<file path="config.mk">
export PLATFORM = ihp-sg13g2
export DESIGN_NAME = bus_conv_16to_48
export DESIGN_NICKNAME = d
export VERILOG_FILES = /design/src/rtl/bus_conv_16to_48_pkg.sv /design/src/rtl/bus_conv_16to_48.sv
export SDC_FILE = /design/constraint.sdc
export NUM_CORES = 1
export LEC_CHECK = 0
export ABC_AREA = 1
export BUFFER_PORTS_ARGS = -buffer_cell sg13g2_buf_2
export CORE_UTILIZATION = 60
export DETAILED_ROUTE_END_ITERATION = 10
export PLACE_DENSITY = 0.85
export SLEW_MARGIN = 20
export SYNTH_ARGS = -nofsm -noshare
export SYNTH_HDL_FRONTEND = slang
export SYNTH_SLANG_ARGS = --single-unit
</file>
<file path="constraint.sdc">
create_clock -name clk -period 1.85 [get_ports clk]
set_clock_uncertainty 0.05 [all_clocks]
set_input_delay 0.37 -clock clk [delete_from_list [all_inputs] [get_ports clk]]
set_output_delay 0.37 -clock clk [all_outputs]
set_load 0.01 [all_outputs]
</file>
<file path="src/rtl/bus_conv_16to_48_pkg.sv">
// Shared widths, FSM encoding and a lane-placement helper
// for the 16-to-48 bit packet packer.
package bus_conv_16to_48_pkg;

    localparam int DIN_W  = 16;
    localparam int LANES  = 3;
    localparam int DOUT_W = DIN_W * LANES;
    localparam int MTY_W  = 3;

    typedef enum logic {
        IDLE = 1'b0,
        PKT  = 1'b1
    } state_t;

    // Lane 0 occupies the most significant 16 bits of the word.
    function automatic logic [DOUT_W-1:0] placeLane(
        input logic [DOUT_W-1:0] base,
        input logic [DIN_W-1:0]  lane,
        input logic [1:0]        idx
    );
        logic [DOUT_W-1:0] word;
        word = base;
        for (int i = 0; i < LANES; i++) begin
            if (idx == 2'(i)) begin
                word[DOUT_W-1-i*DIN_W -: DIN_W] = lane;
            end
        end
        return word;
    endfunction

endpackage

</file>
<file path="src/rtl/bus_conv_16to_48.sv">
// Packs a 16-bit sop/eop/vld stream into 48-bit words (three lanes, MSB lane
// first) behind a single registered output stage with backpressure.
module bus_conv_16to_48
    import bus_conv_16to_48_pkg::*;
(
    input  logic              clk,
    input  logic              rst_n,
    input  logic [DIN_W-1:0]  din,
    input  logic              din_vld,
    input  logic              din_sop,
    input  logic              din_eop,
    output logic              din_rdy,
    output logic [DOUT_W-1:0] dout,
    output logic              dout_vld,
    output logic              dout_sop,
    output logic              dout_eop,
    output logic [MTY_W-1:0]  dout_mty,
    input  logic              b_rdy,
    output logic              err
);

    state_t              r_state;
    logic [1:0]          r_cnt;
    logic [DOUT_W-1:0]   r_acc;
    logic                r_sopPend;
    logic                r_rdyEn;
    logic [DOUT_W-1:0]   r_dout;
    logic                r_doutVld;
    logic                r_doutSop;
    logic                r_doutEop;
    logic [MTY_W-1:0]    r_doutMty;
    logic                r_err;

    logic                w_accept;
    logic                w_startPkt;
    logic                w_useBeat;
    logic                w_complete;
    logic                w_err;
    logic                w_wordSop;
    logic [1:0]          w_laneIdx;
    logic [DOUT_W-1:0]   w_base;
    logic [DOUT_W-1:0]   w_word;

    // r_rdyEn keeps din_rdy low while reset is applied and for the first edge after it.
    assign din_rdy  = r_rdyEn && (!r_doutVld || b_rdy);
    assign dout     = r_dout;
    assign dout_vld = r_doutVld;
    assign dout_sop = r_doutSop;
    assign dout_eop = r_doutEop;
    assign dout_mty = r_doutMty;
    assign err      = r_err;

    always_comb begin
        w_accept   = din_vld && din_rdy;
        w_startPkt = w_accept && din_sop;
        w_useBeat  = w_accept && (din_sop || r_state == PKT);
        w_err      = w_accept && (din_sop ? (r_state == PKT) : (r_state == IDLE));
        w_laneIdx  = w_startPkt ? 2'd0 : r_cnt;
        w_base     = w_startPkt ? '0 : r_acc;
        w_word     = placeLane(w_base, din, w_laneIdx);
        w_complete = w_useBeat && (w_laneIdx == 2'(LANES - 1) || din_eop);
        w_wordSop  = din_sop || r_sopPend;
    end

    // A sop in PKT simply restarts from lane 0, which discards the partial word.
    always_ff @(posedge clk or negedge rst_n) begin
        if (!rst_n) begin
            r_state   <= IDLE;
            r_cnt     <= '0;
            r_acc     <= '0;
            r_sopPend <= 1'b0;
            r_rdyEn   <= 1'b0;
            r_dout    <= '0;
            r_doutVld <= 1'b0;
            r_doutSop <= 1'b0;
            r_doutEop <= 1'b0;
            r_doutMty <= '0;
            r_err     <= 1'b0;
        end else begin
            r_rdyEn <= 1'b1;
            r_err   <= w_err;

            if (w_useBeat) begin
                if (w_complete) begin
                    r_acc     <= '0;
                    r_cnt     <= '0;
                    r_sopPend <= 1'b0;
                    r_state   <= din_eop ? IDLE : PKT;
                end else begin
                    r_acc     <= w_word;
                    r_cnt     <= w_laneIdx + 2'd1;
                    r_sopPend <= w_wordSop;
                    r_state   <= PKT;
                end
            end

            if (w_complete) begin
                r_dout    <= w_word;
                r_doutVld <= 1'b1;
                r_doutSop <= w_wordSop;
                r_doutEop <= din_eop;
                r_doutMty <= din_eop ? (MTY_W'(LANES - 1) - MTY_W'(w_laneIdx)) : '0;
            end else if (b_rdy) begin
                r_doutVld <= 1'b0;
                r_doutSop <= 1'b0;
                r_doutEop <= 1'b0;
                r_doutMty <= '0;
            end
        end
    end

endmodule

</file>
Yosys cells after proc, flatten, opt, wreduce, memory -nomap -nowiden:

Index checks and enable logic that the tools add are counted.

* logic and storage cells: 47
* input port bits: 22
* bits in latches: 0
* RAM bits: 0
* output and inout port bits: 56
* register bits: 108
* memory bits (read-only): 0
* memories kept: 0

* bitwise operators: 1
* shift operators: 0
* magnitude comparators: 0
* equal/unequal tests: 2
* divide/modulo/power cells: 0
* reductions and logical operators: 13
* add/sub/neg operators: 2
* $mul: 0
* muxes and demuxes: 18

Operator list (number)
* $mux W48: 2
* $mux W16: 3
* $mux W3: 3
* $mux W1: 8
* $logic_and A1 B1 Y1: 6
* $logic_or A1 B1 Y1: 4
* $mux W2: 2
* $sub A2 B2 Y3 const A: 1
* $add A2 B1 Y2 const B: 1
* $eq A2 B1 Y1 const B: 1
* $eq A2 B2 Y1 const B: 1
* $logic_not A2 Y1: 1
* $reduce_bool A2 Y1: 1
* $logic_not A1 Y1: 1
* $not A1 Y1: 1

Depth between registers and ports, before layout:

Gate-level depths: netlist of the first run.

* word-level depth: 10
* mapped depth: 13
* gate-level depth less buffers: 10

Least setup slack after synthesis of the first run:

OpenSTA, ideal clock, no wires.

* kind: input -> register
* from: in b_rdy
* to: reg r_dout[23], in the netlist dout[23]
* path slack: 0.473 ns
* stages: 13
* buffers on the path: 4
* data arrival time: 1.208 ns
* data required time: 1.681 ns
* library setup time: 0.119 ns
* cells stage by stage: inv_4 > nand2_2 > nand3_1 > nor2b_2 > nand4_1 > buf_2 > nand2_2 > buf_8 > inv_4 > buf_8 > buf_8 > nand2_1 > nand2_1

* longest elaborated chain between the ends: 8
* elaborated cells on any way between the ends: 12
* those cells by class: eq/ne: 2; mux: 3; reduce/logical: 7

RTL lines
* start, declared: line bus_conv_16to_48.sv:18 `input logic b_rdy,`
* $logic_or A1 B1 Y1 *: line bus_conv_16to_48.sv:45 `assign din_rdy = r_rdyEn && (!r_doutVld || b_rdy);`
* $logic_and A1 B1 Y1 *: line bus_conv_16to_48.sv:45
* $logic_and A1 B1 Y1 *: line bus_conv_16to_48.sv:54 `w_accept = din_vld && din_rdy;`
* $logic_and A1 B1 Y1: line bus_conv_16to_48.sv:55 `w_startPkt = w_accept && din_sop;`
* $mux W2: line bus_conv_16to_48.sv:58 `w_laneIdx = w_startPkt ? 2'd0 : r_cnt;`
* $eq A2 B2 Y1: line bus_conv_16to_48.sv:61 `w_complete = w_useBeat && (w_laneIdx == 2'(LANES - 1) || din_eop);`
* $logic_or A1 B1 Y1: line bus_conv_16to_48.sv:61
* $logic_and A1 B1 Y1: line bus_conv_16to_48.sv:61
* end signal, assigned: line bus_conv_16to_48.sv:98 `r_dout <= w_word;`
* end, declared: line bus_conv_16to_48.sv:27 `logic [DOUT_W-1:0] r_dout;`

Mark *: on every way between the ends. The rest lies on a longest branch, timed or not.
A chain may end at the register's enable or synchronous reset.

Worst setup path after layout of the first run:

* from: reg r_doutVld, in the netlist dout_vld
* to: reg r_acc[37]

* longest elaborated chain between the ends: 10
* elaborated cells on any way between the ends: 14
* those cells by class: eq/ne: 1; mux: 4; reduce/logical: 9

RTL lines
* start, declared: line bus_conv_16to_48.sv:28 `logic r_doutVld;`
* start signal, assigned: line bus_conv_16to_48.sv:74 `r_doutVld <= 1'b0;`
* start signal, assigned: line bus_conv_16to_48.sv:99 `r_doutVld <= 1'b1;`
* start signal, assigned: line bus_conv_16to_48.sv:104 `r_doutVld <= 1'b0;`
* $logic_not A1 Y1 *: line bus_conv_16to_48.sv:45
* $logic_or A1 B1 Y1 *: line bus_conv_16to_48.sv:45
* $logic_and A1 B1 Y1 *: line bus_conv_16to_48.sv:45
* $logic_and A1 B1 Y1 *: line bus_conv_16to_48.sv:54
* $logic_and A1 B1 Y1: line bus_conv_16to_48.sv:55
* $mux W2: line bus_conv_16to_48.sv:58
* $eq A2 B2 Y1: line bus_conv_16to_48.sv:61
* $logic_or A1 B1 Y1: line bus_conv_16to_48.sv:61
* $logic_and A1 B1 Y1: line bus_conv_16to_48.sv:61
* $mux W48: line bus_conv_16to_48.sv:84 `if (w_complete) begin`
* end signal, assigned: line bus_conv_16to_48.sv:90 `r_acc <= w_word;`
* end, declared: line bus_conv_16to_48.sv:24 `logic [DOUT_W-1:0] r_acc;`

Marked as above.

==> results of run 1 <==
-- how the worst max path moves through the flow --
stage / to
CTS: r_acc[40]
finish: r_acc[37]
floorplan: dout[23]
global route: r_acc[7]
detailed placement: r_acc[40]
global placement: r_acc[1]
-- worst max-delay path, cell delays in order (launching register included) --
cell	delay, ps
sg13g2_dfrbpq_1	200
sg13g2_nand2_2	50
sg13g2_nand3_1	130
sg13g2_nor2_1	210
sg13g2_nor3_2	120
sg13g2_nor3_2	140
sg13g2_buf_1	180
sg13g2_buf_1	200
sg13g2_nand2_1	100
sg13g2_nand2_1	40
-- area by class of cell --
class | count | share of cell area, %
tie | 1 | 0.0661
clock inverter | 4 | 0.198
inverter | 10 | 0.595
timing repair buffer | 159 | 12.1
multi-input combinational | 505 | 35.2
clock buffer | 17 | 3.57
sequential | 108 | 48.2
-- cells in the final DEF (no fill, tap or decap), drive strengths merged --
| master | count |
|---|---|
| a21oi | 4 |
| nand3b | 1 |
| dfrbpq | 108 |
| nand4 | 6 |
| nand2 | 417 |
| nor2b | 33 |
| nor2 | 2 |
| inv | 14 |
| buf | 176 |
| nand3 | 21 |
| nor3 | 2 |
| tiehi | 1 |
| o21ai | 19 |
-- routing by layer --
metal | GRT usage [%] | part of all wire, % | vias to the layer above
Metal5 | 0 | 0.17 | -
Metal4 | 0.190 | 4.6 | 4
Metal3 | 15.1 | 42 | 172
Metal2 | 27.6 | 54 | 2217
Metal1 | - | - | 2404
-- registers in the layout, summed over array words and instances, names as in the netlist --
| signal | count |
|---|---|
| dout | 48 |
| r_acc | 48 |
| dout_mty | 3 |
| r_cnt | 2 |
| dout_eop | 1 |
| dout_sop | 1 |
| dout_vld | 1 |
| err | 1 |
| r_rdyEn | 1 |
| r_sopPend | 1 |
| r_state | 1 |
-- power by group through the flow --
stage	registers, mW	logic [mW]	clock network [mW]
2_1_floorplan	4.05	0.614	0
3_3_place_gp	4.00	1.10	0
3_5_place_dp	4.02	1.15	0
4_1_cts	3.99	1.16	1.22
5_1_grt	4.02	1.28	1.29
6_report	3.99	1.15	1.21
-- cell families (layout without fill, tap and decap cells) --
logic type,after synthesis,after routing,synth area share [%]
and+or+nand+nor,482,482,37.7
DFF,108,108,54.5
buffers and inverters,51,190,5.54
AOI/OAI and AO/OA,23,23,2.15
other,1,1,0.0748
-- through the flow --
| step | hold slack (ps) | std cells | setup slack, ps | utilization [%] |
|---|---|---|---|---|
| CTS | 173 | 804 | 370 | 69.4 |
| detailed placement | 227 | 783 | 95.8 | 66.8 |
| finish | 181 | 804 | 332 | 69.4 |
| global route | 163 | 804 | 162 | 69.4 |
| floorplan | 219 | 665 | 473 | - |
| global placement | 224 | 783 | 203 | 66.8 |
-- synth_stat cells, drive strengths merged --
cell type	instances	area, sq um
nor2	2	14.5
nand3b	1	12.7
nor2b	33	303
nand2	417	3040
tiehi	1	7.26
o21ai	19	172
nand4	6	65.3
nand3	21	191
dfrbpq	108	5290
inv	10	65.3
a21oi	4	36.3
buf	41	472
nor3	2	32.7
==> PnR_summary.wiki, run 1 <==
{| class="wikitable"
! Metric !! Value
|-
| Maximum fanout count along the critical path || 8
|-
| Die width || 162 um
|-
| Via count of the first global-routing pass || 4783
|-
| Source of the worst register-to-register timing path || dout_vld
|-
| Flop pwr share || 62.8%
|-
| Total power of the final layout || 6.35 mW
|-
| Area overhead of the layout relative to synthesis || 13.1%
|-
| CTS tree || built
|-
| Number of tap cells added at floorplan || 0
|-
| Area inside the core boundary || 0.0158 sq mm
|-
| Transition at the pin with the smallest max-transition slack || 254 ps
|-
| Setup TNS Final || 0 ps
|-
| Starting DRC count in detailed routing || 278
|-
| Post-DP HPWL || 15700 um
|-
| CTS Hold Bufs || 0
|-
| Path class of the lowest-slack min-delay path || input pin to flip-flop
|-
| Final routed DRC violation total || 0
|-
| Seq/Total Area, Yosys || 54.5%
|-
| Arrival time worst endpoint || 1690 ps
|-
| Final number of setup-violating endpoints || 0
|-
| Startpoint-to-endpoint class of the critical path || flip-flop to flip-flop
|-
| # clock sinks || 108
|-
| Synthesized cell area || 0.00970 sq mm
|-
| Switching Fraction || 22.1%
|-
| Worst-case headroom to the max-slew limit || 89.9%
|-
| IR drop worst, VDD || 40000 uV
|-
| Violated checks || fanout limit
|-
| Static leakage power || 363 nW
|-
| Row count || 33
|-
| Synthesized area per cell || 14.6 sq um
|-
| Overall track demand over capacity in global routing || 10.3%
|-
| Combined area of the multi-input logic cells || 0.00386 sq mm
|-
| Start point of the critical path || dout_vld
|-
| Cell at the root of the clock tree || sg13g2_buf_4
|-
| Hold Vio Cnt, Final || 0
|-
| Total gr overflow || 0
|-
| Number of fill cells in the layout || 771
|-
| Vias per cell || 5.97
|-
| RSZ-0062 raised after global routing || false
|-
| Hold path startpoint || din_sop
|-
| Setup repair bufs after CTS || 0
|-
| Combinational group share of total power || 18.2%
|-
| Synth Net Count || 687
|-
| Clock-pin slew on the worst setup and hold paths || 40 ps
|-
| R2r worst-path depth || 9
|-
| Number of slew-limit violations in the final report || 0
|-
| Cell Int Power || 4.95 mW
|-
| Synth Instances || 665
|-
| Die footprint || 0.0263 sq mm
|-
| Number of nets still failing antenna checks after routing || 0
|-
| Critical R2R Capture || r_acc[37]
|-
| Peak Freq || 659 MHz
|-
| Antenna violations before repair || 0
|-
| Finished Cell Area || 0.0110 sq mm
|-
| IO buf count || 77
|-
| Final estimated routing congestion in global placement || 0.522
|-
| P_sw || 1.40 mW
|-
| Pin count of the biggest net entering global routing || 17
|-
| Outcome || finished with violations
|-
| Die height || 162 um
|-
| Cts bufs inserted || 17
|-
| Flip-flop and latch count after synthesis || 108
|-
| Nets || 824
|-
| Worst-skew pair later-pin latency || 340 ps
|-
| First-pass GRT wire length || 31400 um
|-
| # H-tree levels || 4
|-
| Aggregate routed wire length || 19700 um
|-
| Setup slack on the worst flop-to-flop path || 330 ps
|-
| Combined flip-flop and latch cell area || 0.00529 sq mm
|-
| Count of maximum capacitance violations || 0
|-
| Required time reported for the critical path endpoint || 2020 ps
|-
| DR vias || 4797
|-
| Pins over their fanout limit || 1
|-
| Number of warnings reported in the yosys synthesis log || 1
|-
| 1st-pass router iterations || 4
|-
| Final worst path period need || 1520 ps
|-
| Number of buffers between clock root and the deepest sink || 2
|-
| Fraction of final layout cells sized beyond drive strength 1 || 13.8%
|-
| Amount of wire on Metal4 after detailed routing || 901 um
|-
| Power share of the clock group || 19.0%
|-
| Power per cell area || 579 mW/mm^2
|-
| Worst min-delay path endpoint || err
|-
| Routed length on Metal2 || 10600 um
|-
| Worst hold path cell count || 3
|-
| Crit path launch type || flip-flop
|-
| Avg WL per Cell || 24.5 um
|-
| Diodes inserted || 0
|-
| Count of boundary I/O pins || 78
|-
| Kind of end point of the critical path || flip-flop
|-
| Yosys cell types || 19
|-
| Routed Metal3 length || 8220 um
|-
| Initial core utilization || 61.4%
|-
| Post-place instance area || 0.0106 sq mm
|-
| Gates resized, CTS repair || 0
|-
| Share of the cycle needed by the critical path after routing || 82.0%
|}
Power figures use the tool's default switching activity.
==> run 2: changes to the inputs <==
--- a/config.mk
+++ b/config.mk
@@ -7,9 +7,9 @@
 export LEC_CHECK = 0
 export ABC_AREA = 1
 export BUFFER_PORTS_ARGS = -buffer_cell sg13g2_buf_2
-export CORE_UTILIZATION = 60
+export CORE_UTILIZATION = 57
 export DETAILED_ROUTE_END_ITERATION = 10
-export PLACE_DENSITY = 0.85
+export PLACE_DENSITY = 0.81
 export SLEW_MARGIN = 20
 export SYNTH_ARGS = -nofsm -noshare
 export SYNTH_HDL_FRONTEND = slang
==> constraint.sdc (replaced) <==
create_clock -name clk -period 1.4 [get_ports clk]
set_clock_uncertainty 0.05 [all_clocks]
set_input_delay 0.28 -clock clk [delete_from_list [all_inputs] [get_ports clk]]
set_output_delay 0.28 -clock clk [all_outputs]
set_load 0.01 [all_outputs]
==> PnR_summary.wiki, run 2 (synthesized netlist as in run 1, its figures left out) <==
{| class="wikitable"
! Metric !! Value
|-
| Cell at the root of the clock tree || sg13g2_buf_4
|-
| Die footprint || 0.0274 sq mm (+4.1%)
|-
| Nets || 850 (+3.2%)
|-
| Maximum fanout count along the critical path || 8 (unchanged)
|-
| IO buf count || 77 (unchanged)
|-
| DR vias || 4778 (-0.40%)
|-
| Number of slew-limit violations in the final report || 0 (unchanged)
|-
| Number of tap cells added at floorplan || 0 (unchanged)
|-
| Power share of the clock group || 18.9% (about the same)
|-
| Die height || 165 um (+2.0%)
|-
| Combined flip-flop and latch cell area || 0.00529 sq mm (about the same)
|-
| Final number of setup-violating endpoints || 0 (unchanged)
|-
| Clock-pin slew on the worst setup and hold paths || 40 ps (about the same)
|-
| # clock sinks || 108 (unchanged)
|-
| Final worst path period need || 1310 ps (-203 ps)
|-
| Arrival time worst endpoint || 1490 ps (-200 ps)
|-
| Fraction of final layout cells sized beyond drive strength 1 || 20.0% (+6.2 points)
|-
| Switching Fraction || 21.9% (-0.17 points)
|-
| Violated checks || fanout limit
|-
| First-pass GRT wire length || 31700 um (+0.78%)
|-
| Area overhead of the layout relative to synthesis || 19.1%
|-
| Worst hold slack || 87.1 ps (-93.6 ps)
|-
| Pin count of the biggest net entering global routing || 17 (unchanged)
|-
| Crit path launch type || flip-flop
|-
| Amount of wire on Metal4 after detailed routing || 1040 um (+16%)
|-
| Initial core utilization || 58.0% (-3.3 points)
|-
| # H-tree levels || 4 (unchanged)
|-
| Starting DRC count in detailed routing || 379 (+36%)
|-
| Overall track demand over capacity in global routing || 10.3% (-0.039 points)
|-
| Cell total after placement || 805 (+2.8%)
|-
| Total gr overflow || 0 (unchanged)
|-
| Kind of end point of the critical path || flip-flop
|-
| Power per cell area || 739 mW/mm^2 (+28%)
|-
| Flop pwr share || 61.7% (-1.1 points)
|-
| Routed length on Metal2 || 10600 um (about the same)
|-
| Area inside the core boundary || 0.0167 sq mm (+5.8%)
|-
| 1st-pass router iterations || 5 (+1)
|-
| Die width || 165 um (+2.0%)
|-
| Finished Cell Area || 0.0116 sq mm (+5.3%)
|-
| Count of boundary I/O pins || 78 (unchanged)
|-
| Combined area of the multi-input logic cells || 0.00387 sq mm (+0.23%)
|-
| Transition at the pin with the smallest max-transition slack || 266 ps (+12.0 ps)
|-
| Diodes inserted || 0 (unchanged)
|-
| Combinational group share of total power || 19.4% (+1.2 points)
|-
| IR drop worst, VDD || 7240 uV (-82%)
|-
| Aggregate routed wire length || 20200 um (+2.2%)
|-
| Static leakage power || 391 nW (+7.5%)
|-
| Count of maximum capacitance violations || 0 (unchanged)
|-
| Outcome || finished with violations
|-
| Startpoint-to-endpoint class of the critical path || flip-flop to flip-flop
|-
| Post-place instance area || 0.0111 sq mm (+4.9%)
|-
| Most used cells in the layout excluding fill and tap cells || 414 x sg13g2_nand2_1, 110 x sg13g2_buf_2, 107 x sg13g2_dfrbpq_1
|-
| Routed Metal3 length || 8530 um (+3.8%)
|-
| Via count of the first global-routing pass || 4760 (-0.48%)
|-
| Number of buffers between clock root and the deepest sink || 2 (unchanged)
|-
| Post-DP HPWL || 16100 um (+2.1%)
|-
| Number of nets still failing antenna checks after routing || 0 (unchanged)
|-
| Hold Vio Cnt, Final || 0 (unchanged)
|-
| Avg WL per Cell || 24.3 um (-1.0%)
|-
| Final routed DRC violation total || 0 (unchanged)
|-
| Row count || 34 (+3.0%)
|-
| Required time reported for the critical path endpoint || 1580 ps (-440 ps)
|-
| Pins over their fanout limit || 1 (unchanged)
|-
| Peak Freq || 761 MHz (+15%)
|-
| Final estimated routing congestion in global placement || 0.497 (-4.7%)
|-
| Share of the cycle needed by the critical path after routing || 93.9% (+12 points)
|-
| Number of fill cells in the layout || 838 (+8.7%)
|-
| RSZ-0062 raised after global routing || true
|-
| P_sw || 1.87 mW (+33%)
|-
| Worst-case headroom to the max-slew limit || 89.4% (-0.48 points)
|-
| Worst-skew pair later-pin latency || 350 ps (about the same)
|-
| Path class of the lowest-slack min-delay path || input pin to flip-flop
|-
| Vias per cell || 5.76 (-3.5%)
|-
| CTS tree || built
|-
| Antenna violations before repair || 0 (unchanged)
|-
| Most common cell after layout, fill and taps aside || sg13g2_nand2_1
|-
| Post-route insts no fill || 830 (+3.2%)
|-
| Cell Int Power || 6.67 mW (+35%)
|-
| Cts bufs inserted || 17 (unchanged)
|}
[run 2: cell count changes in the layout (fill, tap and decap cells not counted), moves of 12 or more]
cell / delta
sg13g2_buf_8: +13
sg13g2_buf_2: +26
sg13g2_buf_4: +12
sg13g2_buf_1: -26
[run 2: path summary, 6_finish.rpt]
check	start	end	slack [ps]	depth (start not counted)
worst max-delay path	dout_vld	r_acc[19]	90	10
worst min-delay path	din_sop	err	90	3
worst min register to register	dout[24]	dout[24]	230	2
max in group asynchronous	rst_n	dout[2]	540	5
worst max register to register	dout_vld	r_acc[19]	90	10
min in group asynchronous	rst_n	dout[10]	160	1
[run 2: power groups by stage]
| stage | registers, mW | logic [mW] | clock network [mW] |
|---|---|---|---|
| 3_3_place_gp | 5.29 | 1.58 | 0 |
| 6_report | 5.27 | 1.66 | 1.61 |
| 5_1_grt | 5.32 | 1.84 | 1.74 |
| 2_1_floorplan | 5.35 | 0.812 | 0 |
| 4_1_cts | 5.28 | 1.65 | 1.62 |
| 3_5_place_dp | 5.32 | 1.64 | 0 |
[run 2: critical path, cell delays in order (launching register included)]
cell and delay [ps]:
sg13g2_dfrbpq_2 200, sg13g2_nand2_2 40, sg13g2_nand3_1 150, sg13g2_nor2_2 140, sg13g2_buf_1 100, sg13g2_nor3_2 40
sg13g2_nor3_2 90, sg13g2_buf_4 160, sg13g2_buf_2 120, sg13g2_nand2_1 80, sg13g2_nand2_1 40
[run 2: repair_timing]
item / CTS / global route
setup endpoints to repair: 3 / 71
setup buffers: 0 / 5
hold buffers: 0 / 0
pin swaps: 0 / 4
cloned: 0 / 0
resized for setup: 1 / 9
[run 2: per-layer routing]
metal	GRT usage (%)	up-vias	share of wire, %
Metal1	-	2452	-
Metal2	27.0	2168	52
Metal3	15.0	156	42
Metal4	0.607	2	5.2
Metal5	0	-	0.045
[run 2: per-stage QoR]
stage                     util (%)  power (mW)  worst slack (ps)  TNS [ps]
after floorplan                  -        6.16               113         0
after global placement        66.2        6.87             -89.9     -3270
after detailed placement      66.2        6.96              -182     -9080
after CTS                     68.7        8.55              49.2         0
after global routing          69.1        8.90             -13.0     -20.0
final                         69.1        8.54              85.6         0
[run 2: cell type report]
cell class,count,share of cell area [%]
clock buffer,17,3.39
sequential,108,45.8
tie,1,0.0628
clock inverter,4,0.188
inverter,10,0.565
multi-input combinational,505,33.5
timing repair buffer,185,16.5
